$ cat src/rtl/mem_access_unit_pkg.sv
// Shared definitions for the data-memory access unit.
//   - access size encodings (cpu_size)
//   - FSM state encoding (exported on the debug port)
//   - request legality check used by the IDLE state
package mem_access_pkg;

  localparam logic [1:0] SZ_BYTE = 2'b00;
  localparam logic [1:0] SZ_HALF = 2'b01;
  localparam logic [1:0] SZ_WORD = 2'b10;
  localparam logic [1:0] SZ_RSVD = 2'b11;

  typedef enum logic [2:0] {
    IDLE    = 3'd0,
    RD_WAIT = 3'd1,
    MERGE   = 3'd2,
    WRITE   = 3'd3,
    DONE    = 3'd4
  } state_t;

  // A request is rejected without touching memory when it asks for both a
  // load and a store, uses the reserved size, or is not naturally aligned.
  function automatic logic req_illegal(input logic       re,
                                       input logic       we,
                                       input logic [1:0] size,
                                       input logic [1:0] addr_lo);
    return (re && we) ||
           (size == SZ_RSVD) ||
           (size == SZ_WORD && addr_lo != 2'b00) ||
           (size == SZ_HALF && addr_lo[0]);
  endfunction

endpackage

$ cat src/rtl/mem_access_unit_if.sv
// Bus bundle between the datapath, the access unit and the data memory.
//   cpu_* : request from the single-cycle datapath, result back to it
//   mem_* : word-addressed memory with a MemReady handshake
// Handshake: the datapath holds cpu_re/cpu_we and the request fields stable
// while cpu_stall=1; cpu_done pulses for exactly one cycle with cpu_rdata and
// cpu_err valid. On the memory side mem_A/mem_WD are held by the unit, mem_WE
// is a single-cycle strobe, and mem_ready qualifies mem_RD.
// Modports: master = the access unit, slave = datapath + memory side.
interface mem_access_unit_if;
  logic        cpu_re;
  logic        cpu_we;
  logic [1:0]  cpu_size;
  logic        cpu_unsigned;
  logic [31:0] cpu_addr;
  logic [31:0] cpu_wdata;
  logic [31:0] cpu_rdata;
  logic        cpu_stall;
  logic        cpu_done;
  logic        cpu_err;
  logic [31:0] mem_A;
  logic        mem_WE;
  logic [31:0] mem_WD;
  logic [31:0] mem_RD;
  logic        mem_ready;

  modport master (
    input  cpu_re, cpu_we, cpu_size, cpu_unsigned, cpu_addr, cpu_wdata,
    input  mem_RD, mem_ready,
    output cpu_rdata, cpu_stall, cpu_done, cpu_err,
    output mem_A, mem_WE, mem_WD
  );

  modport slave (
    output cpu_re, cpu_we, cpu_size, cpu_unsigned, cpu_addr, cpu_wdata,
    output mem_RD, mem_ready,
    input  cpu_rdata, cpu_stall, cpu_done, cpu_err,
    input  mem_A, mem_WE, mem_WD
  );
endinterface

$ cat src/rtl/mem_access_unit_lane_align.sv
// Little-endian lane handling, purely combinational.
//   i_size, i_unsigned, i_lane : access size, extension mode, addr[1:0]
//   i_rd_word                  : word read from memory
//   i_cap_word                 : word captured for a read-modify-write
//   i_wdata                    : right-aligned store data (low half used)
//   o_load_data                : extracted and extended load result
//   o_merge_word               : captured word with the addressed lane replaced
module lane_align
  import mem_access_pkg::*;
(
  input  logic [1:0]  i_size,
  input  logic        i_unsigned,
  input  logic [1:0]  i_lane,
  input  logic [31:0] i_rd_word,
  input  logic [31:0] i_cap_word,
  input  logic [15:0] i_wdata,
  output logic [31:0] o_load_data,
  output logic [31:0] o_merge_word
);

  logic [31:0] w_byte_sh;
  logic [31:0] w_half_sh;
  logic [7:0]  w_byte;
  logic [15:0] w_half;
  logic [31:0] w_byte_mask;
  logic [31:0] w_half_mask;
  logic [31:0] w_byte_ins;
  logic [31:0] w_half_ins;

  assign w_byte_sh   = i_rd_word >> {i_lane, 3'b000};
  assign w_half_sh   = i_rd_word >> {i_lane[1], 4'b0000};
  assign w_byte      = w_byte_sh[7:0];
  assign w_half      = w_half_sh[15:0];
  assign w_byte_mask = 32'h0000_00FF << {i_lane, 3'b000};
  assign w_half_mask = 32'h0000_FFFF << {i_lane[1], 4'b0000};
  assign w_byte_ins  = {24'b0, i_wdata[7:0]} << {i_lane, 3'b000};
  assign w_half_ins  = {16'b0, i_wdata} << {i_lane[1], 4'b0000};

  always_comb begin
    o_load_data  = i_rd_word;
    o_merge_word = i_cap_word;
    case (i_size)
      SZ_BYTE: begin
        o_load_data  = {{24{~i_unsigned & w_byte[7]}}, w_byte};
        o_merge_word = (i_cap_word & ~w_byte_mask) | w_byte_ins;
      end
      SZ_HALF: begin
        o_load_data  = {{16{~i_unsigned & w_half[15]}}, w_half};
        o_merge_word = (i_cap_word & ~w_half_mask) | w_half_ins;
      end
      default: ;
    endcase
  end

endmodule

$ cat src/rtl/mem_access_unit.sv
// Processor-side initiator for the data memory. Accepts one load/store from
// the datapath, stalls it until the access finishes, and does read-modify-
// write for byte/half stores.
//   clk, rst    : single clock, synchronous active-high reset
//   io_bus      : cpu_* request/result and mem_* memory bus (master view)
//   o_dbg_state : current FSM state
module mem_access_unit
  import mem_access_pkg::*;
#(
  parameter int TIMEOUT = 64,  // max RD_WAIT count before aborting
  parameter int CNT_W   = 7    // 2**CNT_W must exceed TIMEOUT
)(
  input  logic                clk,
  input  logic                rst,
  mem_access_unit_if.master   io_bus,
  output state_t              o_dbg_state
);

  state_t      r_state, w_next;
  logic [CNT_W-1:0] r_cnt;
  logic [31:0] r_addr, r_wd, r_rdata, r_word;
  logic        r_err;

  logic        w_req, w_illegal, w_word_store, w_ready_seen, w_timeout;
  logic [31:0] w_load_data, w_merge_word;

  assign w_req        = io_bus.cpu_re | io_bus.cpu_we;
  assign w_illegal    = req_illegal(io_bus.cpu_re, io_bus.cpu_we,
                                    io_bus.cpu_size, io_bus.cpu_addr[1:0]);
  assign w_word_store = io_bus.cpu_we && (io_bus.cpu_size == SZ_WORD);
  // Count 0 is the first cycle after the address change; a ready still high
  // from the previous access must not be taken as this access's data.
  assign w_ready_seen = (r_cnt != '0) && io_bus.mem_ready;
  assign w_timeout    = (r_cnt == CNT_W'(TIMEOUT));

  lane_align u_lane_align (
    .i_size       (io_bus.cpu_size),
    .i_unsigned   (io_bus.cpu_unsigned),
    .i_lane       (io_bus.cpu_addr[1:0]),
    .i_rd_word    (io_bus.mem_RD),
    .i_cap_word   (r_word),
    .i_wdata      (io_bus.cpu_wdata[15:0]),
    .o_load_data  (w_load_data),
    .o_merge_word (w_merge_word)
  );

  always_ff @(posedge clk) begin
    if (rst) r_state <= IDLE;
    else     r_state <= w_next;
  end

  always_comb begin
    w_next = r_state;
    case (r_state)
      IDLE: begin
        if (w_req) begin
          if (w_illegal)         w_next = DONE;
          else if (w_word_store) w_next = WRITE;
          else                   w_next = RD_WAIT;
        end
      end
      // Ready has priority over the timeout when both land in one cycle.
      RD_WAIT: begin
        if (w_ready_seen)   w_next = io_bus.cpu_we ? MERGE : DONE;
        else if (w_timeout) w_next = DONE;
      end
      MERGE:   w_next = WRITE;
      WRITE:   w_next = DONE;
      DONE:    w_next = IDLE;
      default: w_next = IDLE;
    endcase
  end

  always_ff @(posedge clk) begin
    if (rst) begin
      r_cnt   <= '0;
      r_addr  <= '0;
      r_wd    <= '0;
      r_rdata <= '0;
      r_word  <= '0;
      r_err   <= 1'b0;
    end else begin
      case (r_state)
        IDLE: begin
          if (w_req) begin
            r_rdata <= '0;
            r_err   <= w_illegal;
            // mem_A only moves on an accepted legal request.
            if (!w_illegal) begin
              r_addr <= {io_bus.cpu_addr[31:2], 2'b00};
              r_cnt  <= '0;
              if (w_word_store) r_wd <= io_bus.cpu_wdata;
            end
          end
        end
        RD_WAIT: begin
          r_cnt <= r_cnt + CNT_W'(1);
          if (w_ready_seen) begin
            r_word <= io_bus.mem_RD;
            if (!io_bus.cpu_we) r_rdata <= w_load_data;
          end else if (w_timeout) begin
            r_err   <= 1'b1;
            r_rdata <= '0;
          end
        end
        MERGE:   r_wd <= w_merge_word;
        default: ;
      endcase
    end
  end

  assign io_bus.cpu_stall = (r_state == RD_WAIT) || (r_state == MERGE) ||
                            (r_state == WRITE) || ((r_state == IDLE) && w_req);
  assign io_bus.cpu_done  = (r_state == DONE);
  assign io_bus.cpu_err   = r_err && (r_state == DONE);
  assign io_bus.cpu_rdata = r_rdata;
  assign io_bus.mem_A     = r_addr;
  assign io_bus.mem_WD    = r_wd;
  // Reset in the WRITE cycle suppresses the strobe so memory is not written.
  assign io_bus.mem_WE    = (r_state == WRITE) && !rst;
  assign o_dbg_state      = r_state;

endmodule
$ cat src/flat_wrapper.sv
// flat-port wrapper written by rule: the top's interface ports become plain ports
module mem_access_unit_flat import mem_access_pkg::*;
#(
  parameter int TIMEOUT = 64,                                      
  parameter int CNT_W   = 7                                   
)
  (clk, rst, o_dbg_state, io_bus_cpu_re, io_bus_cpu_we, io_bus_cpu_size, io_bus_cpu_unsigned, io_bus_cpu_addr, io_bus_cpu_wdata, io_bus_mem_RD, io_bus_mem_ready, io_bus_cpu_rdata, io_bus_cpu_stall, io_bus_cpu_done, io_bus_cpu_err, io_bus_mem_A, io_bus_mem_WE, io_bus_mem_WD);
  mem_access_unit_if io_bus_i ();
  input  logic clk;
  input  logic rst;
  output state_t o_dbg_state;
  input wire logic [$bits(io_bus_i.cpu_re)-1:0] io_bus_cpu_re;
  input wire logic [$bits(io_bus_i.cpu_we)-1:0] io_bus_cpu_we;
  input wire logic [$bits(io_bus_i.cpu_size)-1:0] io_bus_cpu_size;
  input wire logic [$bits(io_bus_i.cpu_unsigned)-1:0] io_bus_cpu_unsigned;
  input wire logic [$bits(io_bus_i.cpu_addr)-1:0] io_bus_cpu_addr;
  input wire logic [$bits(io_bus_i.cpu_wdata)-1:0] io_bus_cpu_wdata;
  input wire logic [$bits(io_bus_i.mem_RD)-1:0] io_bus_mem_RD;
  input wire logic [$bits(io_bus_i.mem_ready)-1:0] io_bus_mem_ready;
  output wire logic [$bits(io_bus_i.cpu_rdata)-1:0] io_bus_cpu_rdata;
  output wire logic [$bits(io_bus_i.cpu_stall)-1:0] io_bus_cpu_stall;
  output wire logic [$bits(io_bus_i.cpu_done)-1:0] io_bus_cpu_done;
  output wire logic [$bits(io_bus_i.cpu_err)-1:0] io_bus_cpu_err;
  output wire logic [$bits(io_bus_i.mem_A)-1:0] io_bus_mem_A;
  output wire logic [$bits(io_bus_i.mem_WE)-1:0] io_bus_mem_WE;
  output wire logic [$bits(io_bus_i.mem_WD)-1:0] io_bus_mem_WD;
  assign io_bus_i.cpu_re = io_bus_cpu_re;
  assign io_bus_i.cpu_we = io_bus_cpu_we;
  assign io_bus_i.cpu_size = io_bus_cpu_size;
  assign io_bus_i.cpu_unsigned = io_bus_cpu_unsigned;
  assign io_bus_i.cpu_addr = io_bus_cpu_addr;
  assign io_bus_i.cpu_wdata = io_bus_cpu_wdata;
  assign io_bus_i.mem_RD = io_bus_mem_RD;
  assign io_bus_i.mem_ready = io_bus_mem_ready;
  assign io_bus_cpu_rdata = io_bus_i.cpu_rdata;
  assign io_bus_cpu_stall = io_bus_i.cpu_stall;
  assign io_bus_cpu_done = io_bus_i.cpu_done;
  assign io_bus_cpu_err = io_bus_i.cpu_err;
  assign io_bus_mem_A = io_bus_i.mem_A;
  assign io_bus_mem_WE = io_bus_i.mem_WE;
  assign io_bus_mem_WD = io_bus_i.mem_WD;
  mem_access_unit #(.TIMEOUT(TIMEOUT), .CNT_W(CNT_W)) u_core (.clk(clk), .rst(rst), .io_bus(io_bus_i), .o_dbg_state(o_dbg_state));
endmodule
$ cat config.mk
export PLATFORM = ihp-sg13g2
export DESIGN_NAME = mem_access_unit_flat
export DESIGN_NICKNAME = d
export VERILOG_FILES = /design/src/rtl/mem_access_unit_pkg.sv /design/src/rtl/mem_access_unit_if.sv /design/src/rtl/mem_access_unit_lane_align.sv /design/src/rtl/mem_access_unit.sv /design/src/flat_wrapper.sv
export SDC_FILE = /design/constraint.sdc
export NUM_CORES = 1
export LEC_CHECK = 0
export BUFFER_PORTS_ARGS = -buffer_cell sg13g2_buf_2
export CAP_MARGIN = 15
export CORE_ASPECT_RATIO = 1.2
export CORE_MARGIN = 20
export CORE_UTILIZATION = 32
export CTS_CLUSTER_SIZE = 8
export DETAILED_ROUTE_END_ITERATION = 6
export PLACE_DENSITY = 0.52
export RECOVER_POWER = 25
export SYNTH_ARGS = -nofsm -noshare
export SYNTH_HDL_FRONTEND = slang
export SYNTH_SLANG_ARGS = --single-unit
$ cat constraint.sdc
create_clock -name clk -period 1.2 [get_ports clk]
set_input_delay 0 -clock clk [delete_from_list [all_inputs] [get_ports clk]]
set_output_delay 0 -clock clk [all_outputs]
set_load 0.005 [all_outputs]
==> results of run 1 <==
## worst min path at each step
stage / start / cells past startpoint / slack (ns) / end
after floorplan: io_bus_cpu_addr[10] / 2 / 0.11 / u_core.io_bus.mem_A[10]
after global placement: io_bus_cpu_addr[29] / 3 / 0.17 / u_core.io_bus.mem_A[29]
after detailed placement: io_bus_cpu_addr[16] / 3 / 0.18 / u_core.io_bus.mem_A[16]
after CTS: rst / 3 / 0.0003 / u_core.io_bus.mem_WD[31]
after global routing: io_bus_cpu_re / 5 / 0.007 / u_core.r_err
final: rst / 3 / -0.0006 / u_core.io_bus.mem_WD[31]
## kinds of logic (layout without fill, tap and decap cells)
| logic type | Yosys count | after routing |
|---|---|---|
| simple gates | 303 | 303 |
| compound gates | 240 | 240 |
| flops | 137 | 137 |
| buf+inv | 103 | 533 |
| mux | 16 | 16 |
| xor+xnor | 6 | 6 |
| other cells | 2 | 139 |
## area by class of cell
| class | count | share of cell area |
|---|---|---|
| clock inverter | 9 | 0.00244 |
| sequential | 137 | 0.334 |
| clock buffer | 49 | 0.0748 |
| timing repair buffer | 445 | 0.249 |
| tie | 139 | 0.0502 |
| multi-input combinational | 565 | 0.281 |
| inverter | 30 | 0.00822 |
## timing repair
| action | in CTS | in global routing |
|---|---|---|
| pin swaps | 8 | 8 |
| hold buffers | 97 | 0 |
| setup buffers | 15 | 6 |
| gates cloned | 0 | 0 |
| gates resized for setup | 17 | 70 |
| endpoints found under the hold margin | 127 | 0 |
| setup endpoints to repair | 35 | 123 |
## critical path: cells and delay by family, from the launching register on
kind / cells / cell delay [ns]
compound gates: 2 / 0.16
flops: 1 / 0.19
buf+inv: 3 / 0.33
simple gates: 3 / 0.46
## routing by layer
layer   vias up  part of all wire  GRT usage
Metal1     3874                 -          -
Metal2     3405              0.55      0.232
Metal3      159              0.42      0.130
Metal4        0             0.030          0
Metal5        -                 0          0
## state kept, by name (all words and copies together) (netlist names)
signal,cells
u_core.io_bus.cpu_rdata,32
u_core.io_bus.mem_WD,32
u_core.r_word,32
u_core.io_bus.mem_A,30
u_core.r_cnt,7
u_core.o_dbg_state,3
u_core.r_err,1
## power breakdown
part / switching, mW / internal, mW
registers: 0.0396 / 6.34
clock network: 1.73 / 3.97
logic: 0.620 / 0.621
## cells in the final DEF, fill, tap and decap left out, types with 2 or more instances in the layout
cell type,instances
a21o_1,46
a21oi_1,100
a21oi_2,21
a221oi_1,12
a22oi_1,35
and2_1,5
and3_1,9
buf_1,124
buf_16,20
buf_2,188
buf_4,13
buf_8,52
dfrbpq_1,133
dfrbpq_2,4
dlygate4sd3_1,97
inv_1,38
mux2_1,14
mux4_1,2
nand2_1,164
nand2_2,11
nand2b_1,5
nand3_1,12
nand3b_1,10
nand4_1,4
nor2_1,27
nor2_2,4
nor2b_1,9
nor3_1,19
nor3_2,9
nor4_1,4
nor4_2,3
o21ai_1,26
or2_1,3
tiehi,137
tielo,2
xnor2_1,5
==> results_dict.tcl, run 1 <==
set metrics [dict create \
    clock.fmax_ghz 0.787 \
    clk_pin_slew_worst_paths_ns 0.02 \
    drv_cap 0 \
    drtAntennaViolNets 0 \
    yosys_warnings 1 \
    power_density_mw_per_mm2 663 \
    drt-pass1-iter-count 5 \
    crit_arrival_ns 1.50 \
    critPathLaunchType "register" \
    start_util 0.329 \
    dp_cells 1202 \
    drv_slew 0 \
    syn_area_mm2 0.0130 \
    skew_ns 0.00659 \
    rsz0062_at_grt "yes" \
    avgRoutedWirePerCell_um 28.1 \
    clockBufferDepth 3 \
    taps 0 \
    clock-root-buffer "buf_8" \
    final.setup.worst_slack_ns -0.0700 \
    syn_avg_cell_area_um2 16.1 \
    slew_headroom 0.801 \
    seqCellArea_mm2 0.00672 \
    endpoint "u_core.io_bus.cpu_rdata[6]" \
    drt-initial-drc-count 409 \
    synth_flop_cell "dfrbpq_1" \
    dp_hpwl_um 30200 \
    r2r_slack_ns -0.07 \
    rr_startpoint "u_core.o_dbg_state[2]" \
    track_usage 0.0877 \
    worst-path-max-fanout 8 \
    path_cells "buf_8, or2_1, nor3_2, nand4_1, buf_4, buf_8, a21o_1, o21ai_1" \
    startpoint "u_core.o_dbg_state[2]" \
    grt_pass1_vias 7853 \
    grt_overflow 0 \
    fin_hold_ws_ns -0.000648 \
    cpMostUsedCell "buf_8" \
    ys_seq_area_frac 0.515 \
    clk_latency_ns 0.37 \
    fill_cells 2373 \
    final_hold_viol_count 1 \
    final.period_utilization 1.06 \
    grt_start_max_net_pins 17 \
    coreArea_mm2 0.0396 \
    viasPerCell 5.41 \
    cts_htree_levels 5 \
    drive_gt1_frac 0.240 \
    ys_top_cells_by_count "nand2_1, dfrbpq_1, a21oi_1" \
    wl_metal4_um 1150 \
    outcome "finished, violations left" \
    ys_ff_latch 137 \
    period_minus_slack_ns 1.27 \
    synth-compound-area-share 0.191 \
    cts_tree "built" \
    setup_viol 32 \
    design_area_mm2 0.0201 \
    synth_comb_area_leader "simple AND/OR/NAND/NOR gates" \
    cts_buffers 49 \
    drv_fanout 1 \
    place_area_mm2 0.0164 \
    finalSetupTns_ns -1.49 \
    yosysTopAreaCell "dfrbpq_1" \
    synth_top_area_frac 0.515 \
    portBuffers 204 \
    cp_slowest_stage_delay_ns 0.20 \
    multi_input_area_mm2 0.00564 \
    vias 7438 \
    post-route-util 0.507 \
    required_ns 1.43 \
    ys_types 36 \
    route.metal3.wl_um 16200 \
    end_kind "register" \
    nets 1471 \
    routed_wl_um 38600 \
    reg2reg_depth 8 \
    cp_slowest_cell "nand4_1" \
    die_w_um 224 \
    synth_xor_area_frac 0.00669 \
    synth_mux_area_frac 0.0254 \
    route.detailed.drc 0 \
    power.total_mw 13.3 \
    post-place-ws_ns -0.0862 \
    synthSimpleGateAreaFrac 0.193 \
    leakage_nw 1350 \
    violations "negative hold slack, max-fanout violations, negative setup slack" \
    synthCells 807 \
    post-synth-top-count-cell "nand2_1" \
    grt_pass1_wl_um 57500 \
    rows 57 \
    fin_cells 1374 \
    cts.sinks 137 \
    antennaDiodeCount 0 \
    area_growth_pct 54.3 \
    ir_worst_vdd_mv 25.8 \
    die_h_um 261 \
    hold_path.class "in -> reg" \
    r2r_end "u_core.io_bus.cpu_rdata[6]" \
    tightest_slew_ns 0.498 \
    ios 207 \
    metal2_length_um 21200 \
    synth_area_leaders "dfrbpq_1, nand2_1, a21oi_1, a21o_1, a22oi_1" \
    dieArea_mm2 0.0585 \
    finalWeightedCongestion 0.546 \
    antenna_found_initial 0 \
    critPathKind "reg -> reg" \
]
Power figures use the tool's default switching activity.
==> inputs of run 2 (changes only) <==
--- a/config.mk
+++ b/config.mk
@@ -12,7 +12,7 @@
 export CORE_UTILIZATION = 32
 export CTS_CLUSTER_SIZE = 8
 export DETAILED_ROUTE_END_ITERATION = 6
-export PLACE_DENSITY = 0.52
+export PLACE_DENSITY = 0.53
 export RECOVER_POWER = 25
 export SYNTH_ARGS = -nofsm -noshare
 export SYNTH_HDL_FRONTEND = slang
==> results_dict.tcl, run 2 (synthesis results as in run 1) <==
set metrics [dict create \
    grt_pass1_vias 7695 \
    place_area_mm2 0.0165 \
    cts_tree "built" \
    fin_cells 1368 \
    critPathLaunchType "register" \
    antenna_found_initial 0 \
    end_kind "register" \
    antennaDiodeCount 0 \
    drv_fanout 1 \
    cp_slowest_cell "nor4_2" \
    route.detailed.drc 0 \
    viasPerCell 5.34 \
    drv_cap 0 \
    clock.fmax_ghz 0.794 \
    design_area_mm2 0.0198 \
    dp_hpwl_um 30100 \
    post-route-util 0.500 \
    final_hold_viol_count 0 \
    leakage_nw 1370 \
    dieArea_mm2 0.0585 \
    reg2reg_depth 8 \
    crit_arrival_ns 1.51 \
    required_ns 1.46 \
    tightest_slew_ns 0.376 \
    drv_slew 0 \
    drive_gt1_frac 0.211 \
    worst-path-max-fanout 7 \
    r2r_slack_ns -0.06 \
    dp_cells 1203 \
    path_cells "nor4_2, buf_1, nand3_1, nand3b_1, a21oi_2, buf_8, buf_2, a21o_1" \
    grt_pass1_wl_um 56800 \
    ir_worst_vdd_mv 25.2 \
    skew_ns 0.00484 \
    drtAntennaViolNets 0 \
    cts_buffers 49 \
    layout_commonest_cell "buf_2" \
    finalWeightedCongestion 0.548 \
    drt-initial-drc-count 323 \
    routed_wl_um 38200 \
    period_minus_slack_ns 1.26 \
    grt_overflow 0 \
    vias 7310 \
    hold_path.class "in -> reg" \
    outcome "finished, violations left" \
    startpoint "u_core.r_cnt[0]" \
    power.total_mw 13.3 \
    clk_pin_slew_worst_paths_ns 0.03 \
    track_usage 0.0867 \
    clk_latency_ns 0.37 \
    rr_startpoint "u_core.r_cnt[0]" \
    rows 57 \
    r2r_end "u_core.io_bus.cpu_rdata[30]" \
    final.setup.worst_slack_ns -0.0592 \
    taps 0 \
    power_density_mw_per_mm2 670 \
    final_cell_mix "buf_2, nand2_1, tiehi, dfrbpq_1, buf_1" \
    violations "max-fanout violations, negative setup slack" \
    cts.sinks 137 \
    slew_headroom 0.850 \
    portBuffers 204 \
    die_h_um 261 \
    nets 1465 \
    start_util 0.329 \
    ios 207 \
    cts_htree_levels 5 \
    grt_start_max_net_pins 17 \
    area_growth_pct 52.0 \
    drt-pass1-iter-count 4 \
    clockBufferDepth 3 \
    coreArea_mm2 0.0396 \
    rsz0062_at_grt "yes" \
    avgRoutedWirePerCell_um 27.9 \
    critPathKind "reg -> reg" \
    clock-root-buffer "buf_8" \
    cp_slowest_stage_delay_ns 0.20 \
    die_w_um 224 \
    fin_hold_ws_ns 0.0372 \
    endpoint "u_core.io_bus.cpu_rdata[30]" \
    setup_viol 24 \
    final.period_utilization 1.05 \
]
-- run 2: cell types whose count changed in the layout (fill, tap and decap cells not counted), sizes merged --
cell	previous run	this run
buf	397	391
-- run 2: worst min path at each step --
| stage | from | end | slack (ns) | depth (start not counted) |
|---|---|---|---|---|
| 2_1_floorplan | io_bus_cpu_addr[10] | u_core.io_bus.mem_A[10] | 0.11 | 2 |
| 3_3_place_gp | io_bus_cpu_addr[7] | u_core.io_bus.mem_A[7] | 0.17 | 3 |
| 3_5_place_dp | io_bus_cpu_addr[27] | u_core.io_bus.mem_A[27] | 0.17 | 3 |
| 4_1_cts | io_bus_cpu_re | u_core.o_dbg_state[0] | 0.01 | 5 |
| 5_1_grt | io_bus_cpu_unsigned | u_core.io_bus.cpu_rdata[30] | 0.02 | 5 |
| 6_report | io_bus_cpu_unsigned | u_core.io_bus.cpu_rdata[23] | 0.04 | 5 |
-- run 2: per-layer routing --
layer	part of all wire	vias up	global-route usage	wire, um
Metal1	-	3859	-	-
Metal2	0.55	3324	0.228	21000
Metal3	0.43	127	0.130	16300
Metal4	0.024	0	0	901
Metal5	0	-	0	0
-- run 2: cell type report --
cell class | count | area, um^2
fillers | 2345 | 19800
flip-flops and latches | 137 | 6720
multi-input cells | 565 | 5490
repair buffers | 439 | 4860
clock buffers | 49 | 1500
tie cells | 139 | 1010
inverters | 30 | 165
clock inverters | 9 | 49.0
-- run 2: timing repair --
item                       4_1_cts  5_1_grt
hold buffers                    97        0
resized for setup                4       27
pin swaps                       10       23
setup buffers                    6        6
setup endpoints to repair       33      104
hold endpoints to repair       129        0
-- run 2: metrics by stage --
step                      setup slack, ns  TNS, ns
after floorplan                   0.00649        0
after global placement            -0.0149  -0.0528
after detailed placement          -0.0208   -0.281
after CTS                         -0.0209   -0.296
after global routing               -0.130    -3.77
final                             -0.0592    -1.09
-- run 2: where the power goes --
part           switching, mW  internal, mW  total [mW]
clock network           1.70          3.97        5.67
registers             0.0406          6.34        6.39
logic                  0.599         0.599        1.20
-- run 2: worst max-delay path, delay by kind of cell, from the launching register on --
kind | cells | cell delay, ns
AO/OA/AOI/OAI | 2 | 0.20
buffers and inverters | 3 | 0.32
flip-flops | 1 | 0.18
AND/OR/NAND/NOR | 3 | 0.45
==> inputs of run 3 (changes only) <==
--- a/config.mk
+++ b/config.mk
@@ -17,3 +17,4 @@
 export SYNTH_ARGS = -nofsm -noshare
 export SYNTH_HDL_FRONTEND = slang
 export SYNTH_SLANG_ARGS = --single-unit
+export TNS_END_PERCENT = 20
==> results_dict.tcl, run 3 (synthesis results as in run 1) <==
set metrics [dict create \
    outcome "finished, violations left" \
    violations "max-fanout violations, negative setup slack" \
    cp_slowest_cell "nor4_2" \
    r2r_slack_ns -0.01 \
    clock.fmax_ghz 0.825 \
    seqCellArea_mm2 0.00672 \
    power_density_mw_per_mm2 671 \
    cp_top_family "simple AND/OR/NAND/NOR gates" \
    final_hold_viol_count 0 \
    die_h_um 261 \
    route.detailed.drc 0 \
    clock-root-buffer "buf_8" \
    portBuffers 204 \
    grt_pass1_wl_um 56800 \
    clockBufferDepth 3 \
    swShare 0.176 \
    drv_fanout 1 \
    avgRoutedWirePerCell_um 27.9 \
    path_cells "nor4_2, buf_1, nand3_1, nand3b_1, a21oi_2, buf_8, buf_8, a21o_1" \
    rsz0062_at_grt "yes" \
    clk_pin_slew_worst_paths_ns 0.03 \
    grt_pass1_vias 7709 \
    cpMostUsedCell "buf_8" \
    area_growth_pct 51.6 \
    tightest_slew_ns 0.360 \
    grt_overflow 0 \
    cts_buffers 49 \
    slew_headroom 0.856 \
    drv_slew 0 \
    final_cell_mix "buf_2, nand2_1, tiehi, dfrbpq_1, buf_1" \
    setup_viol 13 \
    routed_wl_um 38000 \
    p_clk_frac 0.428 \
    worst-path-max-fanout 7 \
    clk_latency_ns 0.37 \
    taps 0 \
    intPower_mw 10.9 \
    final.setup.worst_slack_ns -0.0121 \
    drtAntennaViolNets 0 \
    drt-initial-drc-count 280 \
    period_minus_slack_ns 1.21 \
    ir_worst_vdd_mv 25.8 \
    power.switching_mw 2.33 \
    cts_tree "built" \
    crit_arrival_ns 1.47 \
    antenna_found_initial 0 \
    fin_cells 1365 \
    drive_gt1_frac 0.210 \
    vias 7333 \
    required_ns 1.46 \
    cts_htree_levels 5 \
    post-place-ws_ns -0.0208 \
    die_w_um 224 \
    skew_ns 0.00456 \
    end_kind "register" \
    cp_slowest_stage_delay_ns 0.20 \
    coreArea_mm2 0.0396 \
    finalSetupTns_ns -0.0945 \
    layout_commonest_cell "buf_2" \
    drv_cap 0 \
    viasPerCell 5.37 \
    ios 207 \
    multi_input_area_mm2 0.00546 \
    cts.sinks 137 \
    grt_start_max_net_pins 17 \
    dp_cells 1203 \
    leakage_nw 1370 \
    drt-pass1-iter-count 4 \
    crit_buf_inv 3 \
    final.period_utilization 1.01 \
    critPathLaunchType "register" \
    rows 57 \
    dp_hpwl_um 30100 \
    critPathKind "reg -> reg" \
    power_frac_seq 0.482 \
    track_usage 0.0867 \
    hold_path.class "in -> reg" \
    fill_cells 2347 \
    antennaDiodeCount 0 \
    p_comb_frac 0.090 \
    dieArea_mm2 0.0585 \
    finalWeightedCongestion 0.548 \
    start_util 0.329 \
    nets 1462 \
]
run 3: cell count changes in the layout (fill, tap and decap cells not counted), sizes merged:
cell  delta
buf      -3
run 3: worst reg2reg max path, stage by stage, from the launching register on:
cell      delay (ns)
dfrbpq_2        0.18
nor4_2          0.20
buf_1           0.12
nand3_1         0.09
nand3b_1        0.11
a21oi_2         0.09
buf_8           0.11
buf_8           0.09
a21o_1          0.11
run 3: metal layers:
layer   vias to the layer above  routed length [um]  track usage
Metal1                     3850                   -            -
Metal2                     3347               20600        0.228
Metal3                      136               16200        0.130
Metal4                        0                1230            0
Metal5                        -                   0            0
run 3: per-stage QoR:
stage / instance area, um^2 / utilization / power [mW] / hold WS, ns
after floorplan: 14000 / - / 6.92 / 0.106
after global placement: 16500 / 0.416 / 7.40 / 0.171
after detailed placement: 16500 / 0.416 / 7.40 / 0.172
after CTS: 19700 / 0.497 / 13.3 / 0.0104
after global routing: 19700 / 0.499 / 13.7 / 0.0236
final: 19700 / 0.499 / 13.3 / 0.0366
run 3: what timing repair did:
item / in CTS / in global routing
endpoints found under the hold margin: 129 / 0
pin swaps: 10 / 24
gates resized for setup: 4 / 23
hold buffers: 97 / 0
setup endpoints to repair: 33 / 104
setup buffers: 6 / 3
gates cloned: 0 / 0
run 3: cell type report:
type                    instances  share of cell area
clock inverters                 9             0.00248
repair buffers                436               0.245
clock buffers                  49              0.0762
multi-input cells             565               0.276
inverters                      30             0.00836
tie cells                     139              0.0511
flip-flops and latches        137               0.340
run 3: path summary, 6_finish.rpt:
check / start / end / depth (start not counted)
max reg2reg: u_core.r_cnt[0] / u_core.io_bus.cpu_rdata[17] / 8
max: u_core.r_cnt[0] / u_core.io_bus.cpu_rdata[17] / 8
min: io_bus_cpu_unsigned / u_core.io_bus.cpu_rdata[23] / 5
min reg2reg: u_core.r_err / u_core.r_err / 2
run 3: power by group through the flow:
stage / logic (mW) / registers (mW) / clock network (mW)
after floorplan: 0.493 / 6.42 / 0
after global placement: 0.966 / 6.43 / 0
after detailed placement: 0.967 / 6.43 / 0
after CTS: 1.19 / 6.38 / 5.75
after global routing: 1.31 / 6.39 / 5.97
final: 1.20 / 6.39 / 5.67
